Note: the PDK is modified. The flow below ran on ASAP7 with modified .lib files, in which the cells' delays, pin capacitances and power were randomly rescaled. The results are therefore not those of the original ASAP7. The other PDK files (.lef, .gds, wire RC) are unchanged.

## config.mk

```make
export PLATFORM = asap7
export DESIGN_NAME = issue_arbiter_flat
export DESIGN_NICKNAME = d
export VERILOG_FILES = /design/src/rtl/issue_arbiter_pkg.sv /design/src/rtl/issue_arbiter_if.sv /design/src/rtl/issue_arbiter_slot.sv /design/src/rtl/issue_arbiter.sv /design/src/flat_wrapper.sv
export SDC_FILE = /design/constraint.sdc
export NUM_CORES = 1
export LEC_CHECK = 0
export ABC_AREA = 1
export BC_NLDM_LIB_FILES = /design/modified/asap7sc7p5t_AO_RVT_FF_nldm_211120.lib /design/modified/asap7sc7p5t_INVBUF_RVT_FF_nldm_220122.lib /design/modified/asap7sc7p5t_OA_RVT_FF_nldm_211120.lib /design/modified/asap7sc7p5t_SIMPLE_RVT_FF_nldm_211120.lib /design/modified/asap7sc7p5t_SEQ_RVT_FF_nldm_220123.lib
export BUFFER_PORTS_ARGS = -buffer_cell BUFx4_ASAP7_75t_R
export CAP_MARGIN = 30
export CORE_UTILIZATION = 46
export CORNER = BC
export DETAILED_ROUTE_END_ITERATION = 10
export HOLD_SLACK_MARGIN = 8.0
export PLACE_DENSITY = 0.67
export SLEW_MARGIN = 20
export SYNTH_ARGS = -nofsm -noshare
export SYNTH_HDL_FRONTEND = slang
export SYNTH_SLANG_ARGS = --single-unit
```

## constraint.sdc

```tcl
# times in ps, capacitances in fF
create_clock -name clk -period 190 [get_ports clk]
set_clock_uncertainty 5 [all_clocks]
set_input_delay 28.5 -clock clk [delete_from_list [all_inputs] [get_ports clk]]
set_output_delay 28.5 -clock clk [all_outputs]
set_load 10 [all_outputs]
```

## src/rtl/issue_arbiter_pkg.sv

```systemverilog
// Shared unit IDs and default latencies for the issue arbiter, the issue
// queues and the CDB source mux.
package issue_arbiter_pkg;

  typedef logic [1:0] unit_t;
  localparam int LAT_W = 4;
  typedef logic [LAT_W-1:0] lat_t;

  localparam unit_t UNIT_INT = 2'd0;
  localparam unit_t UNIT_MEM = 2'd1;
  localparam unit_t UNIT_MUL = 2'd2;
  localparam unit_t UNIT_DIV = 2'd3;

  localparam int DEFAULT_MUL_LAT = 4;
  localparam int DEFAULT_DIV_LAT = 8;

endpackage

```

## src/rtl/issue_arbiter_if.sv

```systemverilog
// Issue-queue handshake and CDB source-select bundle between the arbiter
// (master) and the queues / CDB mux (slave).
interface issue_arbiter_if;
  import issue_arbiter_pkg::*;

  logic  equeueint_ready;
  logic  equeueint_done;
  logic  equeuemem_ready;
  logic  equeuemem_done;
  logic  equeuemul_ready;
  logic  equeuemul_done;
  logic  equeuediv_ready;
  logic  equeuediv_done;
  logic  div_busy;
  unit_t cdb_src;
  logic  cdb_src_valid;

  modport master (
    input  equeueint_ready, equeuemem_ready, equeuemul_ready, equeuediv_ready,
    output equeueint_done, equeuemem_done, equeuemul_done, equeuediv_done,
    output div_busy, cdb_src, cdb_src_valid
  );

  modport slave (
    output equeueint_ready, equeuemem_ready, equeuemul_ready, equeuediv_ready,
    input  equeueint_done, equeuemem_done, equeuemul_done, equeuediv_done,
    input  div_busy, cdb_src, cdb_src_valid
  );

endinterface

```

## src/rtl/issue_arbiter_slot.sv

```systemverilog
// CDB reservation ring: slot[k] set means the bus is taken k cycles from now,
// with the reserving unit held alongside.
module cdb_slot_ring
  import issue_arbiter_pkg::*;
#(
  parameter int DEPTH = DEFAULT_DIV_LAT
) (
  input  logic           clk,
  input  logic           rst,
  input  logic           grant_vld,
  input  lat_t           grant_lat,
  input  unit_t          grant_owner,
  output logic [DEPTH:0] slot,
  output unit_t          owner0
);

  logic [DEPTH:0] slot_q;
  unit_t          owner_q [DEPTH:0];

  // A grant of latency L lands in slot L-1 after this edge's shift.
  always_ff @(posedge clk) begin
    if (rst) begin
      slot_q <= '0;
      for (int k = 0; k <= DEPTH; k++) owner_q[k] <= UNIT_INT;
    end else begin
      for (int k = 0; k < DEPTH; k++) begin
        if (grant_vld && (grant_lat == lat_t'(k + 1))) begin
          slot_q[k]  <= 1'b1;
          owner_q[k] <= grant_owner;
        end else begin
          slot_q[k]  <= slot_q[k+1];
          owner_q[k] <= owner_q[k+1];
        end
      end
      slot_q[DEPTH]  <= 1'b0;
      owner_q[DEPTH] <= UNIT_INT;
    end
  end

  assign slot   = slot_q;
  assign owner0 = owner_q[0];

endmodule

```

## src/rtl/issue_arbiter.sv

```systemverilog
// Issue-stage scheduler: one grant per cycle across INT/MEM/MUL/DIV queues,
// reserving the CDB cycle in which the granted unit's result will appear.
module issue_arbiter
  import issue_arbiter_pkg::*;
#(
  parameter int MUL_LAT = DEFAULT_MUL_LAT,
  parameter int DIV_LAT = DEFAULT_DIV_LAT
) (
  input  logic clk,
  input  logic reset,
  issue_arbiter_if.master q
);

  logic [DIV_LAT:0] slot;
  unit_t            owner0;
  logic [3:0]       div_cnt;
  logic             lru;
  logic             div_busy_int;
  logic             elig_int, elig_mem, elig_mul, elig_div;
  logic             grant_vld;
  lat_t             grant_lat;
  unit_t            grant_owner;
  logic             unused_slot_bits;

  assign div_busy_int = (div_cnt != 4'd0);

  // Eligibility looks at the pre-shift ring, so slot[L] is the target cycle.
  assign elig_int = q.equeueint_ready & ~slot[1];
  assign elig_mem = q.equeuemem_ready & ~slot[1];
  assign elig_mul = q.equeuemul_ready & ~slot[MUL_LAT];
  assign elig_div = q.equeuediv_ready & ~slot[DIV_LAT] & ~div_busy_int;

  always_comb begin
    grant_vld   = 1'b0;
    grant_lat   = '0;
    grant_owner = UNIT_INT;
    if (!reset) begin
      if (elig_div) begin
        grant_vld   = 1'b1;
        grant_lat   = lat_t'(DIV_LAT);
        grant_owner = UNIT_DIV;
      end else if (elig_mul) begin
        grant_vld   = 1'b1;
        grant_lat   = lat_t'(MUL_LAT);
        grant_owner = UNIT_MUL;
      end else if (elig_int && (!elig_mem || !lru)) begin
        grant_vld   = 1'b1;
        grant_lat   = lat_t'(1);
        grant_owner = UNIT_INT;
      end else if (elig_mem) begin
        grant_vld   = 1'b1;
        grant_lat   = lat_t'(1);
        grant_owner = UNIT_MEM;
      end
    end
  end

  assign q.equeueint_done = grant_vld && (grant_owner == UNIT_INT);
  assign q.equeuemem_done = grant_vld && (grant_owner == UNIT_MEM);
  assign q.equeuemul_done = grant_vld && (grant_owner == UNIT_MUL);
  assign q.equeuediv_done = grant_vld && (grant_owner == UNIT_DIV);

  // lru: 0 prefers INT, 1 prefers MEM; div_cnt counts the divider's remaining busy cycles.
  always_ff @(posedge clk) begin
    if (reset) begin
      div_cnt <= 4'd0;
      lru     <= 1'b0;
    end else begin
      if (grant_vld && (grant_owner == UNIT_DIV)) div_cnt <= 4'(DIV_LAT - 1);
      else if (div_busy_int)                      div_cnt <= div_cnt - 4'd1;
      if (grant_vld && (grant_owner == UNIT_INT))      lru <= 1'b1;
      else if (grant_vld && (grant_owner == UNIT_MEM)) lru <= 1'b0;
    end
  end

  cdb_slot_ring #(.DEPTH(DIV_LAT)) u_ring (
    .clk         (clk),
    .rst         (reset),
    .grant_vld   (grant_vld),
    .grant_lat   (grant_lat),
    .grant_owner (grant_owner),
    .slot        (slot),
    .owner0      (owner0)
  );

  // Intermediate ring positions only feed the shift chain.
  assign unused_slot_bits = ^slot;

  assign q.div_busy      = div_busy_int & ~reset;
  assign q.cdb_src_valid = slot[0] & ~reset;
  assign q.cdb_src       = reset ? UNIT_INT : owner0;

endmodule

```

## src/flat_wrapper.sv

```systemverilog
// flat-port wrapper written by rule: the top's interface ports become plain ports
module issue_arbiter_flat import issue_arbiter_pkg::*;
#(
  parameter int MUL_LAT = DEFAULT_MUL_LAT,
  parameter int DIV_LAT = DEFAULT_DIV_LAT
)
  (clk, reset, q_equeueint_ready, q_equeuemem_ready, q_equeuemul_ready, q_equeuediv_ready, q_equeueint_done, q_equeuemem_done, q_equeuemul_done, q_equeuediv_done, q_div_busy, q_cdb_src, q_cdb_src_valid);
  issue_arbiter_if q_i ();
  input  logic clk;
  input  logic reset;
  input wire logic [$bits(q_i.equeueint_ready)-1:0] q_equeueint_ready;
  input wire logic [$bits(q_i.equeuemem_ready)-1:0] q_equeuemem_ready;
  input wire logic [$bits(q_i.equeuemul_ready)-1:0] q_equeuemul_ready;
  input wire logic [$bits(q_i.equeuediv_ready)-1:0] q_equeuediv_ready;
  output wire logic [$bits(q_i.equeueint_done)-1:0] q_equeueint_done;
  output wire logic [$bits(q_i.equeuemem_done)-1:0] q_equeuemem_done;
  output wire logic [$bits(q_i.equeuemul_done)-1:0] q_equeuemul_done;
  output wire logic [$bits(q_i.equeuediv_done)-1:0] q_equeuediv_done;
  output wire logic [$bits(q_i.div_busy)-1:0] q_div_busy;
  output wire logic [$bits(q_i.cdb_src)-1:0] q_cdb_src;
  output wire logic [$bits(q_i.cdb_src_valid)-1:0] q_cdb_src_valid;
  assign q_i.equeueint_ready = q_equeueint_ready;
  assign q_i.equeuemem_ready = q_equeuemem_ready;
  assign q_i.equeuemul_ready = q_equeuemul_ready;
  assign q_i.equeuediv_ready = q_equeuediv_ready;
  assign q_equeueint_done = q_i.equeueint_done;
  assign q_equeuemem_done = q_i.equeuemem_done;
  assign q_equeuemul_done = q_i.equeuemul_done;
  assign q_equeuediv_done = q_i.equeuediv_done;
  assign q_div_busy = q_i.div_busy;
  assign q_cdb_src = q_i.cdb_src;
  assign q_cdb_src_valid = q_i.cdb_src_valid;
  issue_arbiter #(.MUL_LAT(MUL_LAT), .DIV_LAT(DIV_LAT)) u_core (.clk(clk), .reset(reset), .q(q_i));
endmodule
```

## asap7_excerpts/config.mk

```make
# Some lines of asap7/config.mk
# The design's config.mk overrides what is set with ?=.
export DONT_USE_CELLS          = *x1p*_ASAP7* *xp*_ASAP7*
export DONT_USE_CELLS          += SDF* ICG*
export IO_PLACER_H             ?= M4
export IO_PLACER_V             ?= M5
export PLACE_DENSITY ?= 0.60
export MIN_ROUTING_LAYER       ?= M2
export MIN_CLK_ROUTING_LAYER   ?= M4
export MAX_ROUTING_LAYER       ?= M7
```

## asap7_excerpts/tech.lef

```lef
# Some lines of asap7/lef/asap7_tech_1x_201209.lef
LAYER M2
  TYPE ROUTING ;
  DIRECTION HORIZONTAL ;
  WIDTH 0.018 ;
  PITCH 0.045 0.036 ;
END M2
LAYER M3
  TYPE ROUTING ;
  DIRECTION VERTICAL ;
  PITCH 0.036 ;
  WIDTH 0.018 ;
END M3
LAYER M4
  TYPE ROUTING ;
  DIRECTION HORIZONTAL ;
  PITCH 0.048 ;
  WIDTH 0.024 ;
END M4
LAYER M5
  TYPE ROUTING ;
  DIRECTION VERTICAL ;
  PITCH 0.048 ;
  WIDTH 0.024 ;
END M5
LAYER M6
  TYPE ROUTING ;
  DIRECTION HORIZONTAL ;
  PITCH 0.064 ;
  WIDTH 0.032 ;
END M6
LAYER M7
  TYPE ROUTING ;
  DIRECTION VERTICAL ;
  PITCH 0.064 ;
  WIDTH 0.032 ;
  TYPE ROUTING ;
  DIRECTION VERTICAL ;
END M7
# Some lines of asap7/lef/asap7sc7p5t_28_R_1x_220121a.lef
SITE asap7sc7p5t
  CLASS CORE ;
  SIZE 0.054 BY 0.270 ;
END asap7sc7p5t
```

## asap7_excerpts/setRC.tcl

```tcl
# Some lines of asap7/setRC.tcl
# kohm/um and fF/um, for estimates until the routed wires are extracted.
set_layer_rc -layer M2 -resistance 4.62311E-02 -capacitance 1.84542E-01
set_layer_rc -layer M3 -resistance 3.63251E-02 -capacitance 1.53955E-01
set_layer_rc -layer M4 -resistance 2.03083E-02 -capacitance 1.89434E-01
set_layer_rc -layer M5 -resistance 1.93005E-02 -capacitance 1.71593E-01
set_layer_rc -layer M6 -resistance 1.18619E-02 -capacitance 1.76146E-01
set_layer_rc -layer M7 -resistance 1.25311E-02 -capacitance 1.47030E-01
set_wire_rc -signal -resistance 3.23151E-02 -capacitance 1.73323E-01
set_wire_rc -clock -resistance 5.13971E-02 -capacitance 1.44549E-01
```

## asap7_excerpts/modified/cells.lib

```liberty
/* Modified .lib (not the original ASAP7 values) */
/* Excerpt of the modified library that the flow read. It holds, for a selection of cell families,
   the type with the most total area after synthesis. It also covers part of the worst setup path
   after layout. Some of that path's arcs have their delay table, with only the index points near
   the path's slews and loads. Further tables are examples, with their first few index points only.
   Units and nominal conditions, the same in each file, are given once. Everything else is left out.
   */
/* /design/modified/asap7sc7p5t_AO_RVT_FF_nldm_211120.lib (modified) */
library (asap7sc7p5t_AO_RVT_FF_nldm_211120) {
  delay_model : table_lookup;
  capacitive_load_unit (1,ff);
  leakage_power_unit : "1pW";
  time_unit : "1ps";
  voltage_unit : "1V";
  nom_voltage : 0.77;
  lu_table_template (delay_template_7x7_x1) {
    variable_1 : input_net_transition;
    variable_2 : total_output_net_capacitance;
  }
  power_lut_template (power_template_7x7_x1) {
    variable_1 : input_transition_time;
    variable_2 : total_output_net_capacitance;
  }
  cell (AOI21x1_ASAP7_75t_R) {
    area : 0.11664;
    leakage_power () {
      value : 84.8322;
    }
    pin (Y) {
      direction : output;
      function : "(!A1 * !B) + (!A2 * !B)";
      max_capacitance : 23.04;
      timing () {
        related_pin : "A2";
        timing_sense : negative_unate;
        timing_type : combinational;
        cell_rise (delay_template_7x7_x1) {
          index_1 ("10, 20");
          index_2 ("2.88, 5.76");
          values ( \
            "15.9405, 24.0523", \
            "18.6068, 26.7987" \
          );
        }
      }
      internal_power () {
        related_pin : "B";
        when : "(!A1 * !A2)";
        rise_power (power_template_7x7_x1) {
          index_1 ("5, 10, 20");
          index_2 ("0.36, 0.72, 1.44");
          values ( \
            "0.220864, 0.224116, 0.227495", \
            "0.217147, 0.218951, 0.222134", \
            "0.220034, 0.220679, 0.221837" \
          );
        }
      }
    }
    pin (A1) {
      direction : input;
      capacitance : 0.917445;
      rise_capacitance : 0.905227;
      fall_capacitance : 0.917445;
    }
    pin (A2) {
      direction : input;
      capacitance : 0.80643;
      rise_capacitance : 0.805742;
      fall_capacitance : 0.80643;
    }
    pin (B) {
      direction : input;
      capacitance : 0.918799;
      rise_capacitance : 0.918799;
      fall_capacitance : 0.916956;
    }
  }
}
/* /design/modified/asap7sc7p5t_INVBUF_RVT_FF_nldm_220122.lib (modified) */
library (asap7sc7p5t_INVBUF_RVT_FF_nldm_211120) {
  lu_table_template (delay_template_7x7_x1) {
    variable_1 : input_net_transition;
    variable_2 : total_output_net_capacitance;
  }
  cell (BUFx3_ASAP7_75t_R) {
    area : 0.08748;
    leakage_power () {
      value : 240.056;
    }
    pin (Y) {
      direction : output;
      function : "A";
      max_capacitance : 92.16;
    }
    pin (A) {
      direction : input;
      capacitance : 0.520135;
      rise_capacitance : 0.520025;
      fall_capacitance : 0.520135;
    }
  }
  cell (BUFx6f_ASAP7_75t_R) {
    area : 0.1458;
    pin (Y) {
      direction : output;
      function : "A";
      max_capacitance : 184.32;
      timing () {
        related_pin : "A";
        timing_sense : positive_unate;
        timing_type : combinational;
        cell_rise (delay_template_7x7_x1) {
          index_1 ("10, 20, 40");
          index_2 ("2.88, 5.76, 11.52");
          values ( \
            "13.6481, 15.4565, 18.5723", \
            "16.3607, 18.1901, 21.3194", \
            "20.0771, 21.9577, 25.1654" \
          );
        }
      }
    }
    pin (A) {
      direction : input;
      capacitance : 0.99987;
      rise_capacitance : 0.99987;
      fall_capacitance : 0.997215;
    }
  }
  cell (INVx1_ASAP7_75t_R) {
    area : 0.04374;
    leakage_power () {
      value : 59.3615;
    }
    pin (Y) {
      direction : output;
      function : "!A";
      max_capacitance : 46.08;
    }
    pin (A) {
      direction : input;
      capacitance : 0.526461;
      rise_capacitance : 0.526432;
      fall_capacitance : 0.526461;
    }
  }
  cell (INVx2_ASAP7_75t_R) {
    area : 0.05832;
    pin (Y) {
      direction : output;
      function : "!A";
      max_capacitance : 92.16;
      timing () {
        related_pin : "A";
        timing_sense : negative_unate;
        timing_type : combinational;
        cell_rise (delay_template_7x7_x1) {
          index_1 ("5, 10, 20, 40");
          index_2 ("1.44, 2.88");
          values ( \
            "7.5813, 10.5944", \
            "9.73005, 13.2204", \
            "12.8014, 17.4575", \
            "17.0159, 23.1742" \
          );
        }
      }
    }
    pin (A) {
      direction : input;
      capacitance : 1.01675;
      rise_capacitance : 1.01601;
      fall_capacitance : 1.01675;
    }
  }
}
/* /design/modified/asap7sc7p5t_OA_RVT_FF_nldm_211120.lib (modified) */
library (asap7sc7p5t_OA_RVT_FF_nldm_211120) {
  lu_table_template (delay_template_7x7_x1) {
    variable_1 : input_net_transition;
    variable_2 : total_output_net_capacitance;
  }
  cell (OAI21x1_ASAP7_75t_R) {
    area : 0.11664;
    leakage_power () {
      value : 108.058;
    }
    pin (Y) {
      direction : output;
      function : "(!A1 * !A2) + (!B)";
      max_capacitance : 46.08;
      timing () {
        related_pin : "A1";
        timing_sense : negative_unate;
        timing_type : combinational;
        cell_rise (delay_template_7x7_x1) {
          index_1 ("5, 10, 20");
          index_2 ("0.72, 1.44, 2.88");
          values ( \
            "8.61523, 10.7802, 14.9691", \
            "10.3164, 12.4474, 16.6491", \
            "13.1553, 15.7912, 20.292" \
          );
        }
      }
    }
    pin (A1) {
      direction : input;
      capacitance : 1.05333;
      rise_capacitance : 1.05333;
      fall_capacitance : 1.04118;
    }
    pin (A2) {
      direction : input;
      capacitance : 0.917082;
      rise_capacitance : 0.915968;
      fall_capacitance : 0.917082;
    }
    pin (B) {
      direction : input;
      capacitance : 1.17206;
      rise_capacitance : 1.17153;
      fall_capacitance : 1.17206;
    }
  }
}
/* /design/modified/asap7sc7p5t_SIMPLE_RVT_FF_nldm_211120.lib (modified) */
library (asap7sc7p5t_SIMPLE_RVT_FF_nldm_250407) {
  lu_table_template (delay_template_7x7) {
    variable_1 : input_net_transition;
    variable_2 : total_output_net_capacitance;
  }
  power_lut_template (power_template_7x7) {
    variable_1 : input_transition_time;
    variable_2 : total_output_net_capacitance;
  }
  cell (AND3x1_ASAP7_75t_R) {
    area : 0.08748;
    cell_leakage_power : 112.199;
    leakage_power () {
      value : 112.199;
    }
    pin (Y) {
      direction : output;
      function : "(A * B * C)";
      max_capacitance : 46.08;
      timing () {
        related_pin : "A";
        timing_sense : positive_unate;
        timing_type : combinational;
        cell_rise (delay_template_7x7) {
          index_1 ("5, 10");
          index_2 ("0.72, 1.44");
          values ( \
            "22.1275, 25.7238", \
            "23.8915, 27.4678" \
          );
        }
      }
    }
    pin (A) {
      direction : input;
      capacitance : 0.509591;
      rise_capacitance : 0.508889;
      fall_capacitance : 0.509591;
    }
    pin (B) {
      direction : input;
      capacitance : 0.477709;
      rise_capacitance : 0.477709;
      fall_capacitance : 0.468995;
    }
    pin (C) {
      direction : input;
      capacitance : 0.503425;
      rise_capacitance : 0.503425;
      fall_capacitance : 0.494113;
    }
  }
  cell (NAND2x1_ASAP7_75t_R) {
    area : 0.08748;
    cell_leakage_power : 98.5808;
    leakage_power () {
      value : 98.5808;
    }
    pin (Y) {
      direction : output;
      function : "(!A) + (!B)";
      max_capacitance : 46.08;
    }
    pin (A) {
      direction : input;
      capacitance : 1.11135;
      rise_capacitance : 1.11135;
      fall_capacitance : 1.07667;
    }
    pin (B) {
      direction : input;
      capacitance : 1.11297;
      rise_capacitance : 1.11131;
      fall_capacitance : 1.11297;
    }
  }
  cell (NAND2x2_ASAP7_75t_R) {
    area : 0.1458;
    pin (Y) {
      direction : output;
      function : "(!A) + (!B)";
      max_capacitance : 92.16;
      timing () {
        related_pin : "A";
        timing_sense : negative_unate;
        timing_type : combinational;
        cell_rise (delay_template_7x7) {
          index_1 ("20, 40");
          index_2 ("1.44, 2.88, 5.76");
          values ( \
            "11.6139, 13.9222, 17.8286", \
            "15.5585, 18.5271, 23.6211" \
          );
        }
      }
    }
    pin (A) {
      direction : input;
      capacitance : 2.16206;
      rise_capacitance : 2.16206;
      fall_capacitance : 2.09728;
    }
    pin (B) {
      direction : input;
      capacitance : 2.28841;
      rise_capacitance : 2.28449;
      fall_capacitance : 2.28841;
    }
  }
  cell (NOR2x1_ASAP7_75t_R) {
    area : 0.08748;
    cell_leakage_power : 55.9649;
    leakage_power () {
      value : 55.9649;
    }
    pin (Y) {
      direction : output;
      function : "(!A * !B)";
      max_capacitance : 46.08;
      internal_power () {
        related_pin : "B";
        rise_power (power_template_7x7) {
          index_1 ("5, 10, 20");
          index_2 ("0.72, 1.44, 2.88");
          values ( \
            "0.390461, 0.399484, 0.406742", \
            "0.380428, 0.387911, 0.397773", \
            "0.378655, 0.382452, 0.388741" \
          );
        }
      }
    }
    pin (A) {
      direction : input;
      capacitance : 1.03497;
      rise_capacitance : 1.00011;
      fall_capacitance : 1.03497;
    }
    pin (B) {
      direction : input;
      capacitance : 1.04898;
      rise_capacitance : 1.04898;
      fall_capacitance : 1.04712;
    }
  }
  cell (NOR2x2_ASAP7_75t_R) {
    area : 0.1458;
    pin (Y) {
      direction : output;
      function : "(!A * !B)";
      max_capacitance : 92.16;
      timing () {
        related_pin : "A";
        timing_sense : negative_unate;
        timing_type : combinational;
        cell_fall (delay_template_7x7) {
          index_1 ("5, 10, 20");
          index_2 ("2.88, 5.76, 11.52");
          values ( \
            "9.34336, 13.0482, 20.3098", \
            "10.983, 14.7094, 21.9929", \
            "13.9314, 18.0701, 25.4077" \
          );
        }
      }
    }
    pin (A) {
      direction : input;
      capacitance : 2.00289;
      rise_capacitance : 1.93684;
      fall_capacitance : 2.00289;
    }
    pin (B) {
      direction : input;
      capacitance : 2.11525;
      rise_capacitance : 2.11525;
      fall_capacitance : 2.11124;
    }
  }
  cell (OR2x4_ASAP7_75t_R) {
    area : 0.11664;
    cell_leakage_power : 186.382;
    leakage_power () {
      value : 186.382;
    }
    pin (Y) {
      direction : output;
      function : "(A) + (B)";
      max_capacitance : 184.32;
      timing () {
        related_pin : "A";
        timing_sense : positive_unate;
        timing_type : combinational;
        cell_rise (delay_template_7x7) {
          index_1 ("5, 10, 20");
          index_2 ("2.88, 5.76");
          values ( \
            "18.4848, 21.066", \
            "20.0046, 22.5882", \
            "23.0556, 25.6366" \
          );
        }
      }
    }
    pin (A) {
      direction : input;
      capacitance : 0.573016;
      rise_capacitance : 0.560784;
      fall_capacitance : 0.573016;
    }
    pin (B) {
      direction : input;
      capacitance : 0.571923;
      rise_capacitance : 0.571923;
      fall_capacitance : 0.571348;
    }
  }
}
/* /design/modified/asap7sc7p5t_SEQ_RVT_FF_nldm_220123.lib (modified) */
library (asap7sc7p5t_SEQ_RVT_FF_nldm_220123) {
  lu_table_template (delay_template_7x7) {
    variable_1 : input_net_transition;
    variable_2 : total_output_net_capacitance;
  }
  power_lut_template (passive_power_template_7x1) {
    variable_1 : input_transition_time;
  }
  cell (DFFHQNx1_ASAP7_75t_R) {
    area : 0.2916;
    leakage_power () {
      value : 305.917;
    }
    pin (QN) {
      direction : output;
      function : "IQN";
      max_capacitance : 46.08;
      timing () {
        related_pin : "CLK";
        timing_sense : non_unate;
        timing_type : rising_edge;
        cell_fall (delay_template_7x7) {
          index_1 ("10, 20");
          index_2 ("0.72, 1.44, 2.88");
          values ( \
            "43.5323, 48.1391, 55.5926", \
            "47.0347, 51.6427, 59.0883" \
          );
        }
      }
    }
    pin (CLK) {
      direction : input;
      capacitance : 0.386287;
      rise_capacitance : 0.382912;
      fall_capacitance : 0.386287;
      internal_power () {
        when : "(!D * !QN)";
        fall_power (passive_power_template_7x1) {
          index_1 ("5, 10");
          values ( \
            "0.452562, 0.448909" \
          );
        }
      }
    }
    pin (D) {
      direction : input;
      capacitance : 0.459799;
      rise_capacitance : 0.459799;
      fall_capacitance : 0.458249;
    }
    ff (IQN,IQNN) {
      clocked_on : "CLK";
      next_state : "!D";
    }
  }
}
```

# results with the modified .lib
# ---- Cells and area after synthesis, for the excerpt's cell types
# lib_cell count area_um2
set synth_cell_usage {}
lappend synth_cell_usage {DFFHQNx1 29 8.456}
lappend synth_cell_usage {NOR2x1 28 2.449}
lappend synth_cell_usage {AOI21x1 8 0.933}
lappend synth_cell_usage {NAND2x1 7 0.612}
lappend synth_cell_usage {NAND2x2 3 0.437}
lappend synth_cell_usage {INVx1 9 0.394}
lappend synth_cell_usage {OAI21x1 3 0.350}
lappend synth_cell_usage {BUFx3 3 0.262}
lappend synth_cell_usage {OR2x4 2 0.233}
lappend synth_cell_usage {NOR2x2 1 0.146}
lappend synth_cell_usage {INVx2 2 0.117}
lappend synth_cell_usage {AND3x1 1 0.087}
lappend synth_cell_usage {{types not in the excerpt (7)} 8 0.919}
lappend synth_cell_usage {total 104 15.396}

# ---- Cell delays on the worst setup path of the routed design
# Extracted parasitics: loads include the wires, and delays are computed at the effective capacitance, not at the whole load.
dict set report layout_launch {
  kind {register -> output}
  launch_clock_arrival_ps 36.1
}
# lib_cell pins edges input_wire_delay_ps in_slew_ps fanout load_cap_fF arc_delay_ps
set layout_path_arcs {}
lappend layout_path_arcs {DFFHQNx1 CLK->QN rise->fall 0.0 19.8 2 2.69 58.0}
lappend layout_path_arcs {NAND2x2 A->Y fall->rise 0.1 31.0 2 2.58 15.8}
lappend layout_path_arcs {NOR2x2 A->Y rise->fall 0.3 17.1 4 4.09 14.7}
lappend layout_path_arcs {AOI21x1 A2->Y fall->rise 0.2 17.8 3 3.20 18.8}
lappend layout_path_arcs {NAND2x1 A->Y rise->fall 0.3 30.2 2 2.75 13.0}
lappend layout_path_arcs {INVx2 A->Y fall->rise 0.5 17.4 1 1.03 10.8}
lappend layout_path_arcs {BUFx6f A->Y rise->rise 0.1 12.0 1 10.12 18.0}
dict set report layout_capture {
  arrival_time_ps 187.4
  required_time_ps 156.5
  path_slack_ps -30.9
}

# results with the modified .lib
==> run_results.csv <==
group,metric,value,unit
timing,worstMarginPinSlew,38.5,ps
critical_path,r2r-end,"u_core.lru$_SDFFE_PP0P_",
synthesis,ys_seq_area_share,54.9,%
timing,grt_setup_unrepaired,"yes",
power_and_ir_drop,ir_drop,12200,uV
critical_path,worstSetupPathType,"register to primary output",
cts,root_buffer,"BUFx2",
synthesis,synthTopCellsByArea,"DFFHQNx1 (55%), NOR2x1 (16%), AOI21x1 (6.1%)",
synthesis,synth_nets,110,
final_layout,seqCellArea,8.46,um^2
global_routing,m3_usage,9.21,%
synthesis,syn_area,15.4,um^2
final_layout,final_cell_count_no_fill,179,
placed_design,pre_cts_slack,2.37,ps
final_layout,synthToLayoutAreaGrowth,31.3,%
global_routing,busiest_layer,"M2",
run_status,violations,"negative setup slack",
hold_path,hp-class,"primary input to register",
global_routing,overflow,0,
critical_path,crit_start,"u_core.div_cnt[0]$_SDFFE_PP0P_",
critical_path,arrival,187,ps
synthesis,yosys.area.top_type_share,54.9,%
timing,hold_ws,16.3,ps
routing,vias,875,
final_layout,final_core_util,62.3,%
final_layout,nets,142,
global_routing,grt_pass1_vias,875,
critical_path,crit_required,157,ps
global_routing,grt_pass1_wl,365,um
routing,drc,0,
synthesis,syn_area_per_cell,0.148,um^2
die,die-area,60.6,um^2
global_routing,grt_usage,5.14,%
cts,cts.htree.levels,2,
critical_path,critical_path.max_fanout,4,
critical_path,reg2reg_depth,7,
placed_design,io_buffers,13,
final_layout,antennaDiodeCount,0,
placed_design,hpwlAfterDp,153,um
routing,firstDrtPassIters,2,
placed_design,gp_congestion,0.468,
cts,clkLatencyLatePin,37,ps
synthesis,postSynthCellCount,104,
routing,dr_wl_m3,101,um
power_and_ir_drop,p_per_area,21500,mW/mm^2
cts,cts_sinks,29,
timing,finalCritPeriodShare,116,%
final_layout,layout-drive-gt1-share,35.8,%
timing,clock.fmax,4530,MHz
timing,slew_viol_final,0,
critical_path,cp-endpoint,"q_equeuemem_done",
critical_path,end_kind,"primary output",
timing,finalSetupViolations,5,
placed_design,dp_cells,164,
routing,via_per_inst,4.89,
die,start_util,47.4,%
routing,drt-wirelength-per-cell,1.19,um
synthesis,synth_top_area_cell,"DFFHQNx1",
final_layout,fillCellCount,178,
critical_path,reg2reg_from,"u_core.u_ring.slot[4]$_SDFF_PP0_",
synthesis,synth-seq-cells,29,
timing,hold_viol_final,0,
routing,dr_wl_m4,17,um
routing,drt-initial-drc-count,3,
die,coreArea,32.5,um^2
die,pin_count,14,
die,num_rows,21,
routing,wirelength_m2,83,um
hold_path,min_path_cells,3,
cts,cts_buffers,5,
timing,fin_tns_setup,-115,ps
cts,clk_pin_slew,20,ps
global_routing,grt.m2_usage,10.1,%
die,die_w,7.79,um
power_and_ir_drop,leakage,20.7,nW
flow_run,cap_violations,0,
synthesis,synth_cell_types,19,
global_routing,m4_usage,3.78,%
die,die_y,7.79,um
routing,drt_wl_total,213,um
cts,cts_buffer_depth,2,
cts,cts_tree,"built",
timing,min_period,221,ps
timing,setup_slack,-30.9,ps
global_routing,grt_max_degree,15,
routing,ant_nets,0,
final_layout,multiInputGateArea,6.12,um^2
critical_path,rrSetupSlack,26,ps
timing,slew_headroom,88.0,%
critical_path,critPathLaunchType,"register",
synthesis,yosysWarnings,1,
run_status,outcome,"finished, violations left",
-- layout make-up --
| type | instances | area share, % |
|---|---|---|
| clock buffers | 7 | 3.97 |
| clock inverters | 1 | 0.361 |
| inverters | 12 | 2.96 |
| multi-input cells | 59 | 30.3 |
| flip-flops and latches | 29 | 41.8 |
| well taps | 42 | 6.06 |
| repair buffers | 29 | 14.5 |
-- synth_stat cells --
master / count
DFFHQNx1: 29
NOR2x1: 28
INVx1: 9
AOI21x1: 8
NAND2x1: 7
BUFx3: 3
NAND2x2: 3
OAI21x1: 3
AO21x1: 2
INVx2: 2
OR2x4: 2
AND3x1: 1
AOI211x1: 1
BUFx2: 1
INVx4: 1
NAND3x1: 1
NOR2x2: 1
NOR3x1: 1
OR2x2: 1
-- sequential cells by signal (all words and copies together), names as in the netlist --
name,flops
u_core.u_ring.slot,8
u_core.u_ring.owner_q,16
u_core.lru,1
u_core.div_cnt,4
-- per-stage QoR --
step / power, mW / instance area (um^2)
finish: 0.435 / 20.2
global route: 0.451 / 20.2
CTS: 0.434 / 19.9
detailed placement: 0.267 / 18.5
global placement: 0.266 / 18.5
floorplan: 0.241 / 15.5
-- cells by family (layout without fill, tap and decap cells) --
family,after synthesis,count (layout),synth area share (%)
and+or+nand+nor,45,45,28.4
DFF,29,29,54.9
AOI/OAI and AO/OA,14,14,10.6
buffers and inverters,16,49,6.06
-- routing by layer --
layer / up-vias / part of all wire, %
M2: 457 / 39
M4: 12 / 8.0
M3: 29 / 47
M7: - / 0
M1: 377 / -
M6: 0 / 0
M5: 0 / 4.7
-- worst min-delay path by stage --
| stage | from | end | slack [ps] |
|---|---|---|---|
| 4_1_cts | q_equeuediv_ready | u_core.u_ring.owner_q[0][6]$_SDFF_PN0_ | 15 |
| 6_report | reset | u_core.u_ring.owner_q[0][6]$_SDFF_PN0_ | 16 |
| 3_3_place_gp | u_core.u_ring.owner_q[0][9]$_SDFF_PN0_ | u_core.u_ring.owner_q[0][7]$_SDFF_PN0_ | 34 |
| 5_1_grt | reset | u_core.u_ring.slot[1]$_SDFF_PP0_ | 14 |
| 3_5_place_dp | u_core.u_ring.owner_q[0][9]$_SDFF_PN0_ | u_core.u_ring.owner_q[0][7]$_SDFF_PN0_ | 35 |
| 2_1_floorplan | q_equeuediv_ready | u_core.u_ring.owner_q[0][14]$_SDFF_PP0_ | 29 |
-- layout by cell type (no fill, tap or decap), drive strengths merged --
cell type  synthesis  final
INV               12     13
NAND3              1      1
DFFHQN            29     29
BUF                4     36
AND3               1      1
NOR2              29     29
AOI211             1      1
OAI21              3      3
NAND2             10     10
AOI21              8      8
NOR3               1      1
AO21               2      2
OR2                3      3
-- report_power, final --
part | internal [mW] | total (mW) | switching (mW)
Clock | 0.0911 | 0.159 | 0.0679
Sequential | 0.156 | 0.164 | 0.00819
Combinational | 0.0474 | 0.113 | 0.0652
-- what timing repair did --
| action | CTS | global route |
|---|---|---|
| gates resized for setup | 11 | 0 |
| setup buffers | 3 | 3 |
| pin swaps | 7 | 3 |
| endpoints found under the hold margin | 4 | 0 |
| hold buffers | 1 | 0 |
| setup endpoints to repair | 5 | 5 |
-- worst max-delay path, cell delays in order (launching register included) --
cell      delay [ps]
DFFHQNx1          58
NAND2x2           16
NOR2x2            15
AOI21x1           19
NAND2x1           13
INVx2             11
BUFx6f            18
No activity file was read; power rests on OpenSTA's default activity.
